## src/rtl/contador_dezena_min_horas_if.sv

```systemverilog
// Bundles the carry input, preset/load controls and the displayed digits of the
// tens-of-minutes / hours stage of the digital clock.
interface contador_dezena_min_horas_if;
   logic       carry_um;
   logic       load;
   logic [3:0] presetDm;
   logic [3:0] presetUh;
   logic [3:0] presetDh;
   logic [3:0] qDezenadeMinutos;
   logic [3:0] qUnidadedeHoras;
   logic [3:0] qDezenadeHoras;
   logic       load_err;
   logic       dia_pulse;

   modport master (
      output carry_um, load, presetDm, presetUh, presetDh,
      input  qDezenadeMinutos, qUnidadedeHoras, qDezenadeHoras, load_err, dia_pulse
   );

   modport slave (
      input  carry_um, load, presetDm, presetUh, presetDh,
      output qDezenadeMinutos, qUnidadedeHoras, qDezenadeHoras, load_err, dia_pulse
   );
endinterface

```

## src/rtl/contador_dezena_min_horas.sv

```systemverilog
// Tens-of-minutes and BCD hours stage: advances on each falling edge of the
// minutes-units carry, supports validated preset loads and flags day rollover.
module contador_dezena_min_horas #(
   parameter int HORA_MAX_DEZ = 2,
   parameter int HORA_MAX_UN  = 3,
   parameter int DM_MAX       = 5
) (
   input  logic                          clk,
   input  logic                          clear,
   contador_dezena_min_horas_if.slave    bus
);

   localparam logic [3:0] DH_WRAP = 4'(HORA_MAX_DEZ);
   localparam logic [3:0] UH_WRAP = 4'(HORA_MAX_UN);
   localparam logic [3:0] DM_TOP  = 4'(DM_MAX);

   logic       carry_q, carry_d;
   logic [3:0] dm_q, dm_d;
   logic [3:0] uh_q, uh_d;
   logic [3:0] dh_q, dh_d;
   logic       load_err_q, load_err_d;
   logic       dia_pulse_q, dia_pulse_d;

   logic tick;
   logic load_valid;

   // A tick is the sampled 1->0 transition of carry, i.e. minutes-units 9 -> 0.
   assign tick = carry_q & ~bus.carry_um;

   assign load_valid = (bus.presetDm <= DM_TOP)
                     && (bus.presetDh <= DH_WRAP)
                     && (bus.presetUh <= 4'd9)
                     && ((bus.presetDh < DH_WRAP) || (bus.presetUh <= UH_WRAP));

   always_comb begin
      carry_d     = bus.carry_um;
      dm_d        = dm_q;
      uh_d        = uh_q;
      dh_d        = dh_q;
      load_err_d  = 1'b0;
      dia_pulse_d = 1'b0;

      // A load request, accepted or rejected, swallows any tick in the same cycle.
      if (bus.load) begin
         if (load_valid) begin
            dm_d = bus.presetDm;
            uh_d = bus.presetUh;
            dh_d = bus.presetDh;
         end else begin
            load_err_d = 1'b1;
         end
      end else if (tick) begin
         if (dm_q < DM_TOP) begin
            dm_d = dm_q + 4'd1;
         end else begin
            dm_d = 4'd0;
            if ((dh_q == DH_WRAP) && (uh_q == UH_WRAP)) begin
               dh_d        = 4'd0;
               uh_d        = 4'd0;
               dia_pulse_d = 1'b1;
            end else if (uh_q == 4'd9) begin
               uh_d = 4'd0;
               dh_d = dh_q + 4'd1;
            end else begin
               uh_d = uh_q + 4'd1;
            end
         end
      end
   end

   always_ff @(posedge clk) begin
      if (clear) begin
         carry_q     <= 1'b0;
         dm_q        <= 4'd0;
         uh_q        <= 4'd0;
         dh_q        <= 4'd0;
         load_err_q  <= 1'b0;
         dia_pulse_q <= 1'b0;
      end else begin
         carry_q     <= carry_d;
         dm_q        <= dm_d;
         uh_q        <= uh_d;
         dh_q        <= dh_d;
         load_err_q  <= load_err_d;
         dia_pulse_q <= dia_pulse_d;
      end
   end

   assign bus.qDezenadeMinutos = dm_q;
   assign bus.qUnidadedeHoras  = uh_q;
   assign bus.qDezenadeHoras   = dh_q;
   assign bus.load_err         = load_err_q;
   assign bus.dia_pulse        = dia_pulse_q;

endmodule

```

## src/flat_wrapper.sv

```systemverilog
// flat-port wrapper written by rule: the top's interface ports become plain ports
module contador_dezena_min_horas_flat 
#(
   parameter int HORA_MAX_DEZ = 2,
   parameter int HORA_MAX_UN  = 3,
   parameter int DM_MAX       = 5
)
  (clk, clear, bus_carry_um, bus_load, bus_presetDm, bus_presetUh, bus_presetDh, bus_qDezenadeMinutos, bus_qUnidadedeHoras, bus_qDezenadeHoras, bus_load_err, bus_dia_pulse);
  contador_dezena_min_horas_if bus_i ();
  input  logic clk;
  input  logic clear;
  input wire logic [$bits(bus_i.carry_um)-1:0] bus_carry_um;
  input wire logic [$bits(bus_i.load)-1:0] bus_load;
  input wire logic [$bits(bus_i.presetDm)-1:0] bus_presetDm;
  input wire logic [$bits(bus_i.presetUh)-1:0] bus_presetUh;
  input wire logic [$bits(bus_i.presetDh)-1:0] bus_presetDh;
  output wire logic [$bits(bus_i.qDezenadeMinutos)-1:0] bus_qDezenadeMinutos;
  output wire logic [$bits(bus_i.qUnidadedeHoras)-1:0] bus_qUnidadedeHoras;
  output wire logic [$bits(bus_i.qDezenadeHoras)-1:0] bus_qDezenadeHoras;
  output wire logic [$bits(bus_i.load_err)-1:0] bus_load_err;
  output wire logic [$bits(bus_i.dia_pulse)-1:0] bus_dia_pulse;
  assign bus_i.carry_um = bus_carry_um;
  assign bus_i.load = bus_load;
  assign bus_i.presetDm = bus_presetDm;
  assign bus_i.presetUh = bus_presetUh;
  assign bus_i.presetDh = bus_presetDh;
  assign bus_qDezenadeMinutos = bus_i.qDezenadeMinutos;
  assign bus_qUnidadedeHoras = bus_i.qUnidadedeHoras;
  assign bus_qDezenadeHoras = bus_i.qDezenadeHoras;
  assign bus_load_err = bus_i.load_err;
  assign bus_dia_pulse = bus_i.dia_pulse;
  contador_dezena_min_horas #(.HORA_MAX_DEZ(HORA_MAX_DEZ), .HORA_MAX_UN(HORA_MAX_UN), .DM_MAX(DM_MAX)) u_core (.clk(clk), .clear(clear), .bus(bus_i));
endmodule
```

## config.mk

```make
export PLATFORM = ihp-sg13g2
export DESIGN_NAME = contador_dezena_min_horas_flat
export DESIGN_NICKNAME = d
export VERILOG_FILES = /design/src/rtl/contador_dezena_min_horas_if.sv /design/src/rtl/contador_dezena_min_horas.sv /design/src/flat_wrapper.sv
export SDC_FILE = /design/constraint.sdc
export NUM_CORES = 1
export LEC_CHECK = 0
export ABC_AREA = 1
export BUFFER_PORTS_ARGS = -buffer_cell sg13g2_buf_2
export CAP_MARGIN = 20
export CELL_PAD_IN_SITES_DETAIL_PLACEMENT = 1
export CELL_PAD_IN_SITES_GLOBAL_PLACEMENT = 1
export CORE_MARGIN = 25
export CORE_UTILIZATION = 30
export CTS_CLUSTER_DIAMETER = 100
export DETAILED_ROUTE_END_ITERATION = 16
export PLACE_DENSITY_LB_ADDON = 0.1
export SLEW_MARGIN = 25
export SYNTH_ARGS = -nofsm -noshare
export SYNTH_HDL_FRONTEND = slang
export SYNTH_SLANG_ARGS = --single-unit
```

## constraint.sdc

```tcl
create_clock -name clk -period 1.38 [get_ports clk]
set_input_delay 0.138 -clock clk [delete_from_list [all_inputs] [get_ports clk]]
set_output_delay 0.138 -clock clk [all_outputs]
set_load 0.02 [all_outputs]
```

==> results of run 1 <==
[stage by stage]
stage	instance area (um2)	utilization	total power (W)	instances	hold WS, ps
final	2220	0.408	0.000938	188	114
after global routing	2220	0.408	0.000985	188	109
after CTS	2220	0.408	0.000949	188	113
after detailed placement	2150	0.394	0.000706	182	305
after global placement	2150	0.394	0.000705	182	302
after floorplan	1870	-	0.000666	150	230
[metal layers]
layer,up-vias,part of all wire,track usage
Metal3,12,0.43,0.0609
Metal1,544,-,-
Metal5,-,0,0
Metal2,415,0.56,0.103
Metal4,0,0.0081,0
[worst max path at each step]
stage | to | slack, ps
after floorplan | u_core.bus.qDezenadeHoras[3] | 370
after global placement | u_core.bus.qUnidadedeHoras[0] | 260
after detailed placement | u_core.bus.qUnidadedeHoras[3] | 240
after CTS | u_core.bus.qUnidadedeHoras[3] | 250
after global routing | u_core.bus.qUnidadedeHoras[0] | 90
final | u_core.bus.qUnidadedeHoras[3] | 260
[cell usage after synthesis, types with 2 or more instances]
| cell type | count | area share |
|---|---|---|
| a22oi_1 | 7 | 0.043 |
| nand4_1 | 3 | 0.019 |
| nand2_1 | 16 | 0.066 |
| nor2_1 | 27 | 0.11 |
| a21oi_1 | 10 | 0.051 |
| inv_2 | 3 | 0.012 |
| buf_1 | 2 | 0.0082 |
| nand2_2 | 4 | 0.025 |
| buf_2 | 2 | 0.010 |
| nor3_1 | 3 | 0.015 |
| dfrbpq_1 | 15 | 0.42 |
| nor4_1 | 2 | 0.012 |
| nor2_2 | 3 | 0.019 |
| inv_1 | 15 | 0.046 |
| xnor2_1 | 3 | 0.025 |
| nor2b_1 | 5 | 0.026 |
| o21ai_1 | 4 | 0.021 |
| nand3_1 | 5 | 0.026 |
[cell families (layout without fill, tap and decap cells)]
kind of cell / Yosys count / in the layout / share of synthesized area
AO/OA/AOI/OAI: 22 / 22 / 0.123
XOR/XNOR: 4 / 4 / 0.0329
buffers and inverters: 22 / 60 / 0.0772
flip-flops: 15 / 15 / 0.417
other: 1 / 15 / 0.00412
AND/OR/NAND/NOR: 72 / 72 / 0.346
[registers in the layout (all words and copies together) (netlist names)]
name	count
u_core.bus.qUnidadedeHoras	4
u_core.bus.qDezenadeMinutos	4
u_core.bus.qDezenadeHoras	4
u_core.bus.dia_pulse	1
u_core.bus.load_err	1
u_core.carry_q	1
[layout make-up]
cell class / instances / area (um2) / area share
Multi-Input combinational cell: 98 / 885 / 0.398
Sequential cell: 15 / 735 / 0.330
Timing Repair Buffer: 36 / 314 / 0.141
Tie cell: 15 / 109 / 0.0489
Inverter: 18 / 103 / 0.0465
Clock buffer: 5 / 72.6 / 0.0326
Clock inverter: 1 / 5.44 / 0.00245
[worst max-delay path, delay by kind of cell, from the launching register on]
family                 cells  cell delay [ps]
flip-flops                 1              230
buffers and inverters      2              220
AND/OR/NAND/NOR            5              360
AO/OA/AOI/OAI              2              180
[power groups by stage]
stage | clock, W | sequential, W | combinational [W]
CTS | 0.000249 | 0.000607 | 0.0000935
global placement | 0 | 0.000613 | 0.0000925
detailed placement | 0 | 0.000613 | 0.0000932
floorplan | 0 | 0.000616 | 0.0000500
finish | 0.000239 | 0.000607 | 0.0000928
global route | 0.000272 | 0.000607 | 0.000105
==> flow_summary.yaml, run 1 <==
final_layout:
  fillers: 432
  post_route_cells_drive_above_1_share: 0.250
  final_cell_mix: "29 x buf_2, 27 x nor2_1, 16 x inv_1, 16 x nand2_1"
  antennaDiodeCount: 0
  layout-area-overhead-vs-synth_pct: 26.1
  layout_commonest_cell: "buf_2"
  layout.nets: 205
synthesis:
  synthCells: 136
  ys_ff_latch: 15
  ys.flop_type: "dfrbpq_1"
  syn_avg_cell_area_um2: 13.0
  syn_area_um2: 1760
  netlist-cell-type-count: 25
  ys_seq_area_frac: 0.417
  yosys_warnings: 1
clocking:
  post_cts_resized: 0
  postCtsSetupRepairBufs: 0
  clk_pin_slew_worst_paths_ps: 40
  postCtsHoldBufs: 0
  clock_sinks: 15
  cts_root_buffer: "buf_4"
  clk_latency_ps: 190
  cts_inserted_buffers: 5
  cts_buffer_depth: 2
  cts_tree: "done"
  htree_num_levels: 2
global_routing:
  grt_max_degree: 9
  overflow: 0
  grt_pass1_wl_um: 6790
  antenna_found_initial: 0
  grt_pass1_vias: 1072
  grt_usage: 0.0397
placement:
  place_hpwl_um: 3530
  portBuffers: 29
  place.gp.congestion: 0.505
  place_ws_ps: 242
setup_path:
  worstPathArrival_ps: 1190
  crit_path_start_kind: "flip-flop"
  cp.required_ps: 1450
  slowest_delay_ps: 230
  critical_path_class: "reg2reg"
  r2r_slack_ps: 260
  r2r-end: "u_core.bus.qUnidadedeHoras[3]"
  critPathMaxFanout: 8
  end_kind: "flip-flop"
  worst_path_max_delay_cell: "dfrbpq_1"
  crit_chain: "nor2_1, o21ai_1, nor2_2, inv_2, nand2_2, buf_1, nor2_1, a21oi_1, nor2_1"
  r2r-start: "u_core.bus.qDezenadeMinutos[0]"
  crit_start: "u_core.bus.qDezenadeMinutos[0]"
  r2r_cells: 9
  crit_top_cell: "nor2_1"
floorplanning:
  dieWidth_um: 127
  ioPinCount: 30
  start_util: 0.324
  num_rows: 19
  taps: 0
  dieArea_um2: 16000
  coreArea_um2: 5450
  fp.dieH_um: 127
timing:
  post-route-period-util: 0.813
  worst_slew_pin_slew_ps: 161
  period_minus_slack_ps: 1120
  max_clock_freq_mhz: 891
  setup_ws_ps: 258
  setup_viol: 0
  drv_fanout: 0
  hold_viol: 0
  finalSetupTns_ps: 0
  fin_skew_ps: 3.49
  rsz0062_at_grt: "false"
  relSlewSlack: 0.936
  drv_slew: 0
route:
  drtPass1Iterations: 4
  routedWlPerCell_um: 22.2
  via_count: 971
  drt_iter0_markers: 63
  routed_wl_um: 4180
  ant_nets: 0
  wl_metal3_um: 1820
  wl_metal4_um: 34
  metal2_length_um: 2330
  drc: 0
  vias_per_cell: 5.16
power:
  clkPwrFrac: 0.255
  power.switching_w: 0.000165
  switching_share: 0.176
  pwr-share-seq: 0.646
  intPower_w: 0.000773
  vdd_ir_drop_max_mv: 2.32
  p_leak_nw: 190
  power.density_nw_per_um2: 422
  combPwrFrac: 0.099
worst_hold_path:
  min_to: "u_core.bus.dia_pulse"
  hold_depth: 2
  hp-class: "in2reg"
  hp-start: "clear"
flow_run:
  maxCapViolations: 0
outcome:
  status: "finished, final reports clean"
No activity file was read; power rests on OpenSTA's default activity.
==> run 2, diff against run 1 <==
--- a/config.mk
+++ b/config.mk
@@ -5,7 +5,7 @@
 export SDC_FILE = /design/constraint.sdc
 export NUM_CORES = 1
 export LEC_CHECK = 0
-export ABC_AREA = 1
+export ABC_AREA = 0
 export BUFFER_PORTS_ARGS = -buffer_cell sg13g2_buf_2
 export CAP_MARGIN = 20
 export CELL_PAD_IN_SITES_DETAIL_PLACEMENT = 1
==> constraint.sdc (replaced) <==
create_clock -name clk -period 0.9 [get_ports clk]
set_input_delay 0.09 -clock clk [delete_from_list [all_inputs] [get_ports clk]]
set_output_delay 0.09 -clock clk [all_outputs]
set_load 0.02 [all_outputs]
==> run 2 against run 1 <==
Effect of this change:
- the run now ends with negative setup slack unresolved
- clock power up 64%
- hold slack worse by 39 ps
- highest routed layer unchanged
- combinational power up 69%
- maximum frequency up 7.0%
- wire length up 13%
- design area up 18%
- non-clock buffer count up 48
==> flow_summary.yaml, run 2 <==
final_layout:
  antennaDiodeCount: 0
  layout_commonest_cell: "buf_1"
  final_cell_mix: "46 x buf_1, 36 x buf_2, 15 x tiehi"
  layout-area-overhead-vs-synth_pct: 50.6
  layout.nets: 233
  fin_util: 0.485
  post_route_cells_drive_above_1_share: 0.300
global_routing:
  grt_max_degree: 9
  grt_pass1_vias: 1217
  grt_usage: 0.0440
  grt_pass1_wl_um: 7700
  antenna_found_initial: 0
  overflow: 0
flow_run:
  maxCapViolations: 0
synthesis:
  muxShareOfSynthArea: 0
  synthSimpleGateAreaFrac: 0.298
  ys_seq_area_frac: 0.422
  yosys.area.top_type: "dfrbpq_1"
  synthTopCellsByCount: "15 x dfrbpq_1, 12 x nor2_1, 9 x o21ai_1"
  synth_most_common_cell: "dfrbpq_1"
  yosys_warnings: 1
  synth_xor_area_frac: 0.0250
  ys_ff_latch: 15
  ys.flop_type: "dfrbpq_1"
  synthCells: 119
  synth_compound_area_frac: 0.179
  synth_top_area_frac: 0.422
  netlist-cell-type-count: 27
  synth_comb_area_leader: "simple AND/OR/NAND/NOR gates"
  syn_area_um2: 1740
  syn_avg_cell_area_um2: 14.6
  synth_area_leaders: "dfrbpq_1 42%, nor2_1 5.0%, o21ai_1 4.7%"
clocking:
  clk_latency_ps: 190
  clock_sinks: 15
  clk_pin_slew_worst_paths_ps: 40
  cts_tree: "done"
  htree_num_levels: 2
  cts_buffer_depth: 2
  cts_inserted_buffers: 5
  cts_root_buffer: "buf_4"
timing:
  drv_fanout: 0
  period_minus_slack_ps: 1050
  worst_slew_pin_slew_ps: 202
  fin_skew_ps: 6.29
  finalSetupTns_ps: -936
  drv_slew: 0
  setup_ws_ps: -149
  hold_viol: 0
  post-route-period-util: 1.17
  timing.hold.ws_ps: 74.4
  relSlewSlack: 0.919
  max_clock_freq_mhz: 953
  rsz0062_at_grt: "true"
  setup_viol: 9
route:
  drc: 0
  vias_per_cell: 5.02
  ant_nets: 0
  drtPass1Iterations: 4
  routedWlPerCell_um: 21.7
  via_count: 1090
  routed_wl_um: 4720
  drt_iter0_markers: 55
power:
  switching_share: 0.176
  clkPwrFrac: 0.266
  pwr-share-seq: 0.627
  power_w: 0.00147
  p_leak_nw: 164
  vdd_ir_drop_max_mv: 2.84
  intPower_w: 0.00121
  combPwrFrac: 0.107
  power.density_nw_per_um2: 559
  power.switching_w: 0.000259
floorplanning:
  taps: 0
  dieArea_um2: 15900
  start_util: 0.322
  fp.dieH_um: 126
  dieWidth_um: 126
  ioPinCount: 30
  num_rows: 19
  coreArea_um2: 5410
setup_path:
  critPathMaxFanout: 7
  critical_path_class: "reg2reg"
  crit_path_start_kind: "flip-flop"
  r2r-start: "u_core.bus.qUnidadedeHoras[1]"
  r2r-end: "u_core.bus.qDezenadeHoras[0]"
  crit_start: "u_core.bus.qUnidadedeHoras[1]"
  r2r_slack_ps: -150
  r2r_cells: 6
  cp.required_ps: 970
  cp_top_family: "simple AND/OR/NAND/NOR gates"
  slowest_delay_ps: 190
  worst_path_max_delay_cell: "dfrbpq_2"
  cp_num_buf_inv: 1
  crit_chain: "and2_2, nand4_1, and2_2, buf_1, or3_2, a21oi_2"
  crit_top_cell: "and2_2"
  end_kind: "flip-flop"
  worstPathArrival_ps: 1120
placement:
  portBuffers: 29
  place_hpwl_um: 3890
  place.gp.congestion: 0.489
worst_hold_path:
  min_to: "u_core.carry_q"
  hp-class: "in2reg"
  hp-start: "bus_carry_um"
  hold_depth: 2
outcome:
  status: "finished, violations left"
  violations: "negative setup slack"
[run 2: changes by cell type in the layout (fill, tap and decap cells not counted), sizes merged, moves of 11 or more]
cell and change:
nand2 -14, nor2 -18, inv -11, buf +49
[run 2: what timing repair did]
action | CTS | global route
pin swaps | 9 | 14
hold buffers | 0 | 0
cloned | 0 | 0
setup buffers | 9 | 6
endpoints found under the setup margin | 11 | 11
gates resized for setup | 13 | 9
[run 2: how the worst max path moves through the flow]
| stage | cells past startpoint | slack, ps | endpoint |
|---|---|---|---|
| floorplan | 6 | -210 | u_core.bus.qDezenadeHoras[3] |
| global placement | 7 | -160 | u_core.bus.qDezenadeHoras[3] |
| detailed placement | 7 | -220 | u_core.bus.qDezenadeHoras[3] |
| CTS | 5 | -180 | u_core.bus.qDezenadeHoras[3] |
| global route | 6 | -240 | u_core.bus.qDezenadeHoras[0] |
| finish | 6 | -150 | u_core.bus.qDezenadeHoras[0] |
[run 2: logic make-up after synthesis]
kind of cell    Yosys count
buf+inv                  14
simple gates             56
other cells               1
xor+xnor                  3
compound gates           30
flops                    15
[run 2: per-stage QoR]
stage	worst slack, ps	cells	area, um2
after floorplan	-211	133	1870
after global placement	-159	202	2380
after detailed placement	-217	202	2380
after CTS	-182	216	2580
after global routing	-243	217	2620
final	-149	217	2620
[run 2: power by group through the flow]
stage	clock, W	combinational (W)	sequential, W
detailed placement	0	0.000146	0.000930
global route	0.000443	0.000177	0.000919
floorplan	0	0.0000705	0.000938
global placement	0	0.000142	0.000929
finish	0.000391	0.000157	0.000919
CTS	0.000406	0.000155	0.000919
[run 2: final cells by class]
type | count | area, um2
repair buffers | 84 | 715
clock inverters | 1 | 5.44
fillers | 414 | 2790
multi-input cells | 89 | 927
inverters | 7 | 43.5
clock buffers | 6 | 79.8
flip-flops and latches | 15 | 744
tie cells | 15 | 109
[run 2: routing by layer]
metal / track usage / routed length, um / vias to the layer above
Metal3: 0.0663 / 1880 / 4
Metal5: 0 / 0 / -
Metal4: 0 / 31 / 0
Metal2: 0.115 / 2800 / 479
Metal1: - / - / 607
==> run 3, diff against run 2 <==
--- a/config.mk
+++ b/config.mk
@@ -7,7 +7,7 @@
 export LEC_CHECK = 0
 export ABC_AREA = 0
 export BUFFER_PORTS_ARGS = -buffer_cell sg13g2_buf_2
-export CAP_MARGIN = 20
+export CAP_MARGIN = 5
 export CELL_PAD_IN_SITES_DETAIL_PLACEMENT = 1
 export CELL_PAD_IN_SITES_GLOBAL_PLACEMENT = 1
 export CORE_MARGIN = 25
@@ -15,6 +15,7 @@
 export CTS_CLUSTER_DIAMETER = 100
 export DETAILED_ROUTE_END_ITERATION = 16
 export PLACE_DENSITY_LB_ADDON = 0.1
+export REMOVE_ABC_BUFFERS = 1
 export SLEW_MARGIN = 25
 export SYNTH_ARGS = -nofsm -noshare
 export SYNTH_HDL_FRONTEND = slang
==> run 3 against run 2 <==
Effect of this change:
- largest cell class unchanged
- flip-flop and latch count is the same
- critical path type unchanged
- final cell count down 4.1%
- count of clock-buffer cells in the layout decreased by 1
- the flow still finishes with violations (negative setup slack)
==> flow_summary.yaml, run 3 (synthesis gave the netlist of run 2 again) <==
clocking:
  clock_sinks: 15
  clk_pin_slew_worst_paths_ps: 40
  cts_tree: "done"
  cts_root_buffer: "buf_4"
  htree_num_levels: 2
  cts_inserted_buffers: 5
  clk_latency_ps: 180
  postCtsHoldBufs: 0
  cts_buffer_depth: 2
setup_path:
  crit_start: "u_core.bus.qDezenadeMinutos[1]"
  crit_chain: "o21ai_1, nand2_1, a22oi_1, buf_2, buf_2, o21ai_1, a21oi_1"
  critPathMaxFanout: 6
  cp_top_family: "compound AO/OA/AOI/OAI gates"
  cp_num_buf_inv: 2
  slowest_delay_ps: 190
  critical_path_class: "reg2reg"
  worst_path_max_delay_cell: "dfrbpq_2"
  r2r_cells: 7
  cp.depth: 7
  r2r_slack_ps: -90
  cp.required_ps: 950
  r2r-end: "u_core.bus.qUnidadedeHoras[1]"
  worstPathArrival_ps: 1040
  crit_path_start_kind: "flip-flop"
  r2r-start: "u_core.bus.qDezenadeMinutos[1]"
  end_kind: "flip-flop"
route:
  drtPass1Iterations: 4
  routed_wl_um: 4690
  vias_per_cell: 5.15
  drc: 0
  drt_iter0_markers: 45
  via_count: 1071
  ant_nets: 0
  wl_metal3_um: 1830
  wl_metal4_um: 52
  routedWlPerCell_um: 22.6
  top_layer: "Metal4"
  metal2_length_um: 2810
floorplanning:
  fp.dieH_um: 126
  start_util: 0.322
  ioPinCount: 30
  dieArea_um2: 15900
  coreArea_um2: 5410
  num_rows: 19
  dieWidth_um: 126
  taps: 0
final_layout:
  final_cells: 208
  layout-area-overhead-vs-synth_pct: 44.3
  layout_commonest_cell: "buf_2"
  final_cell_mix: "39 x buf_2, 36 x buf_1, 15 x tiehi"
  final_cell_area_um2: 2510
  post_route_cells_drive_above_1_share: 0.288
  layout.nets: 225
  antennaDiodeCount: 0
global_routing:
  grt_pass1_wl_um: 7380
  grt_usage: 0.0421
  grt_max_degree: 9
  grt_pass1_vias: 1147
  antenna_found_initial: 0
  overflow: 0
placement:
  place.gp.congestion: 0.486
  portBuffers: 29
  place_inst: 201
  placed_area_um2: 2370
  place_hpwl_um: 3920
timing:
  fin_skew_ps: 6.37
  post-route-period-util: 1.10
  drv_fanout: 0
  period_minus_slack_ps: 991
  max_clock_freq_mhz: 1010
  relSlewSlack: 0.943
  drv_slew: 0
  worst_slew_pin_slew_ps: 143
  setup_viol: 9
  setup_ws_ps: -91.3
  rsz0062_at_grt: "true"
  hold_viol: 0
worst_hold_path:
  min_to: "u_core.carry_q"
  hp-class: "in2reg"
  hold_depth: 2
  hp-start: "bus_carry_um"
outcome:
  status: "finished, violations left"
  violations: "negative setup slack"
flow_run:
  maxCapViolations: 0
power:
  power_w: 0.00144
  p_leak_nw: 167
  power.density_nw_per_um2: 575
  vdd_ir_drop_max_mv: 4.19
-- run 3: cell count changes in the layout (fill, tap and decap cells not counted), moves of 2 or more --
cell      change
a21oi_1       +3
dfrbpq_1      +2
a21oi_2       -3
buf_2         +3
buf_1        -10
dfrbpq_2      -2
buf_8         -2
-- run 3: through the flow --
stage,TNS [ps],setup WS [ps],hold WS (ps),utilization
4_1_cts,-628,-94.7,65.6,0.456
2_1_floorplan,-2360,-282,143,-
6_report,-638,-91.3,73.0,0.464
3_5_place_dp,-1960,-213,255,0.438
3_3_place_gp,-1250,-147,252,0.438
5_1_grt,-1350,-163,62.7,0.464
-- run 3: where the power goes --
group / internal, W / switching, W / total, W
Combinational: 0.0000711 / 0.0000829 / 0.000154
Sequential: 0.000916 / 0.00000315 / 0.000920
Clock: 0.000207 / 0.000164 / 0.000370
Total: 0.00119 / 0.000250 / 0.00144
-- run 3: worst register-to-register path: cells and delay by family (launching register included) --
family | cells | stage delay (ps)
compound gates | 4 | 360
simple gates | 1 | 80
buf+inv | 2 | 230
flops | 1 | 190
-- run 3: worst max path at each step --
stage	end	slack, ps
after global placement	u_core.bus.qUnidadedeHoras[1]	-150
after detailed placement	u_core.bus.qUnidadedeHoras[1]	-210
after floorplan	u_core.bus.qDezenadeHoras[0]	-280
after CTS	u_core.bus.qDezenadeHoras[3]	-90
final	u_core.bus.qUnidadedeHoras[1]	-90
after global routing	u_core.bus.qUnidadedeHoras[1]	-160
-- run 3: cell type report --
| type | count | area [um2] |
|---|---|---|
| fillers | 430 | 2900 |
| multi-input cells | 89 | 918 |
| flip-flops and latches | 15 | 740 |
| repair buffers | 76 | 630 |
| tie cells | 15 | 109 |
| clock buffers | 5 | 72.6 |
| inverters | 7 | 38.1 |
| clock inverters | 1 | 5.44 |
-- run 3: timing repair --
action	CTS	global route
endpoints found under the hold margin	0	0
setup buffers	1	1
endpoints found under the setup margin	10	11
pin swaps	9	8
resized for setup	5	10
-- run 3: per-layer routing --
| layer | track usage | vias up |
|---|---|---|
| Metal4 | 0 | 0 |
| Metal1 | - | 588 |
| Metal3 | 0.0624 | 16 |
| Metal5 | 0 | - |
| Metal2 | 0.112 | 467 |
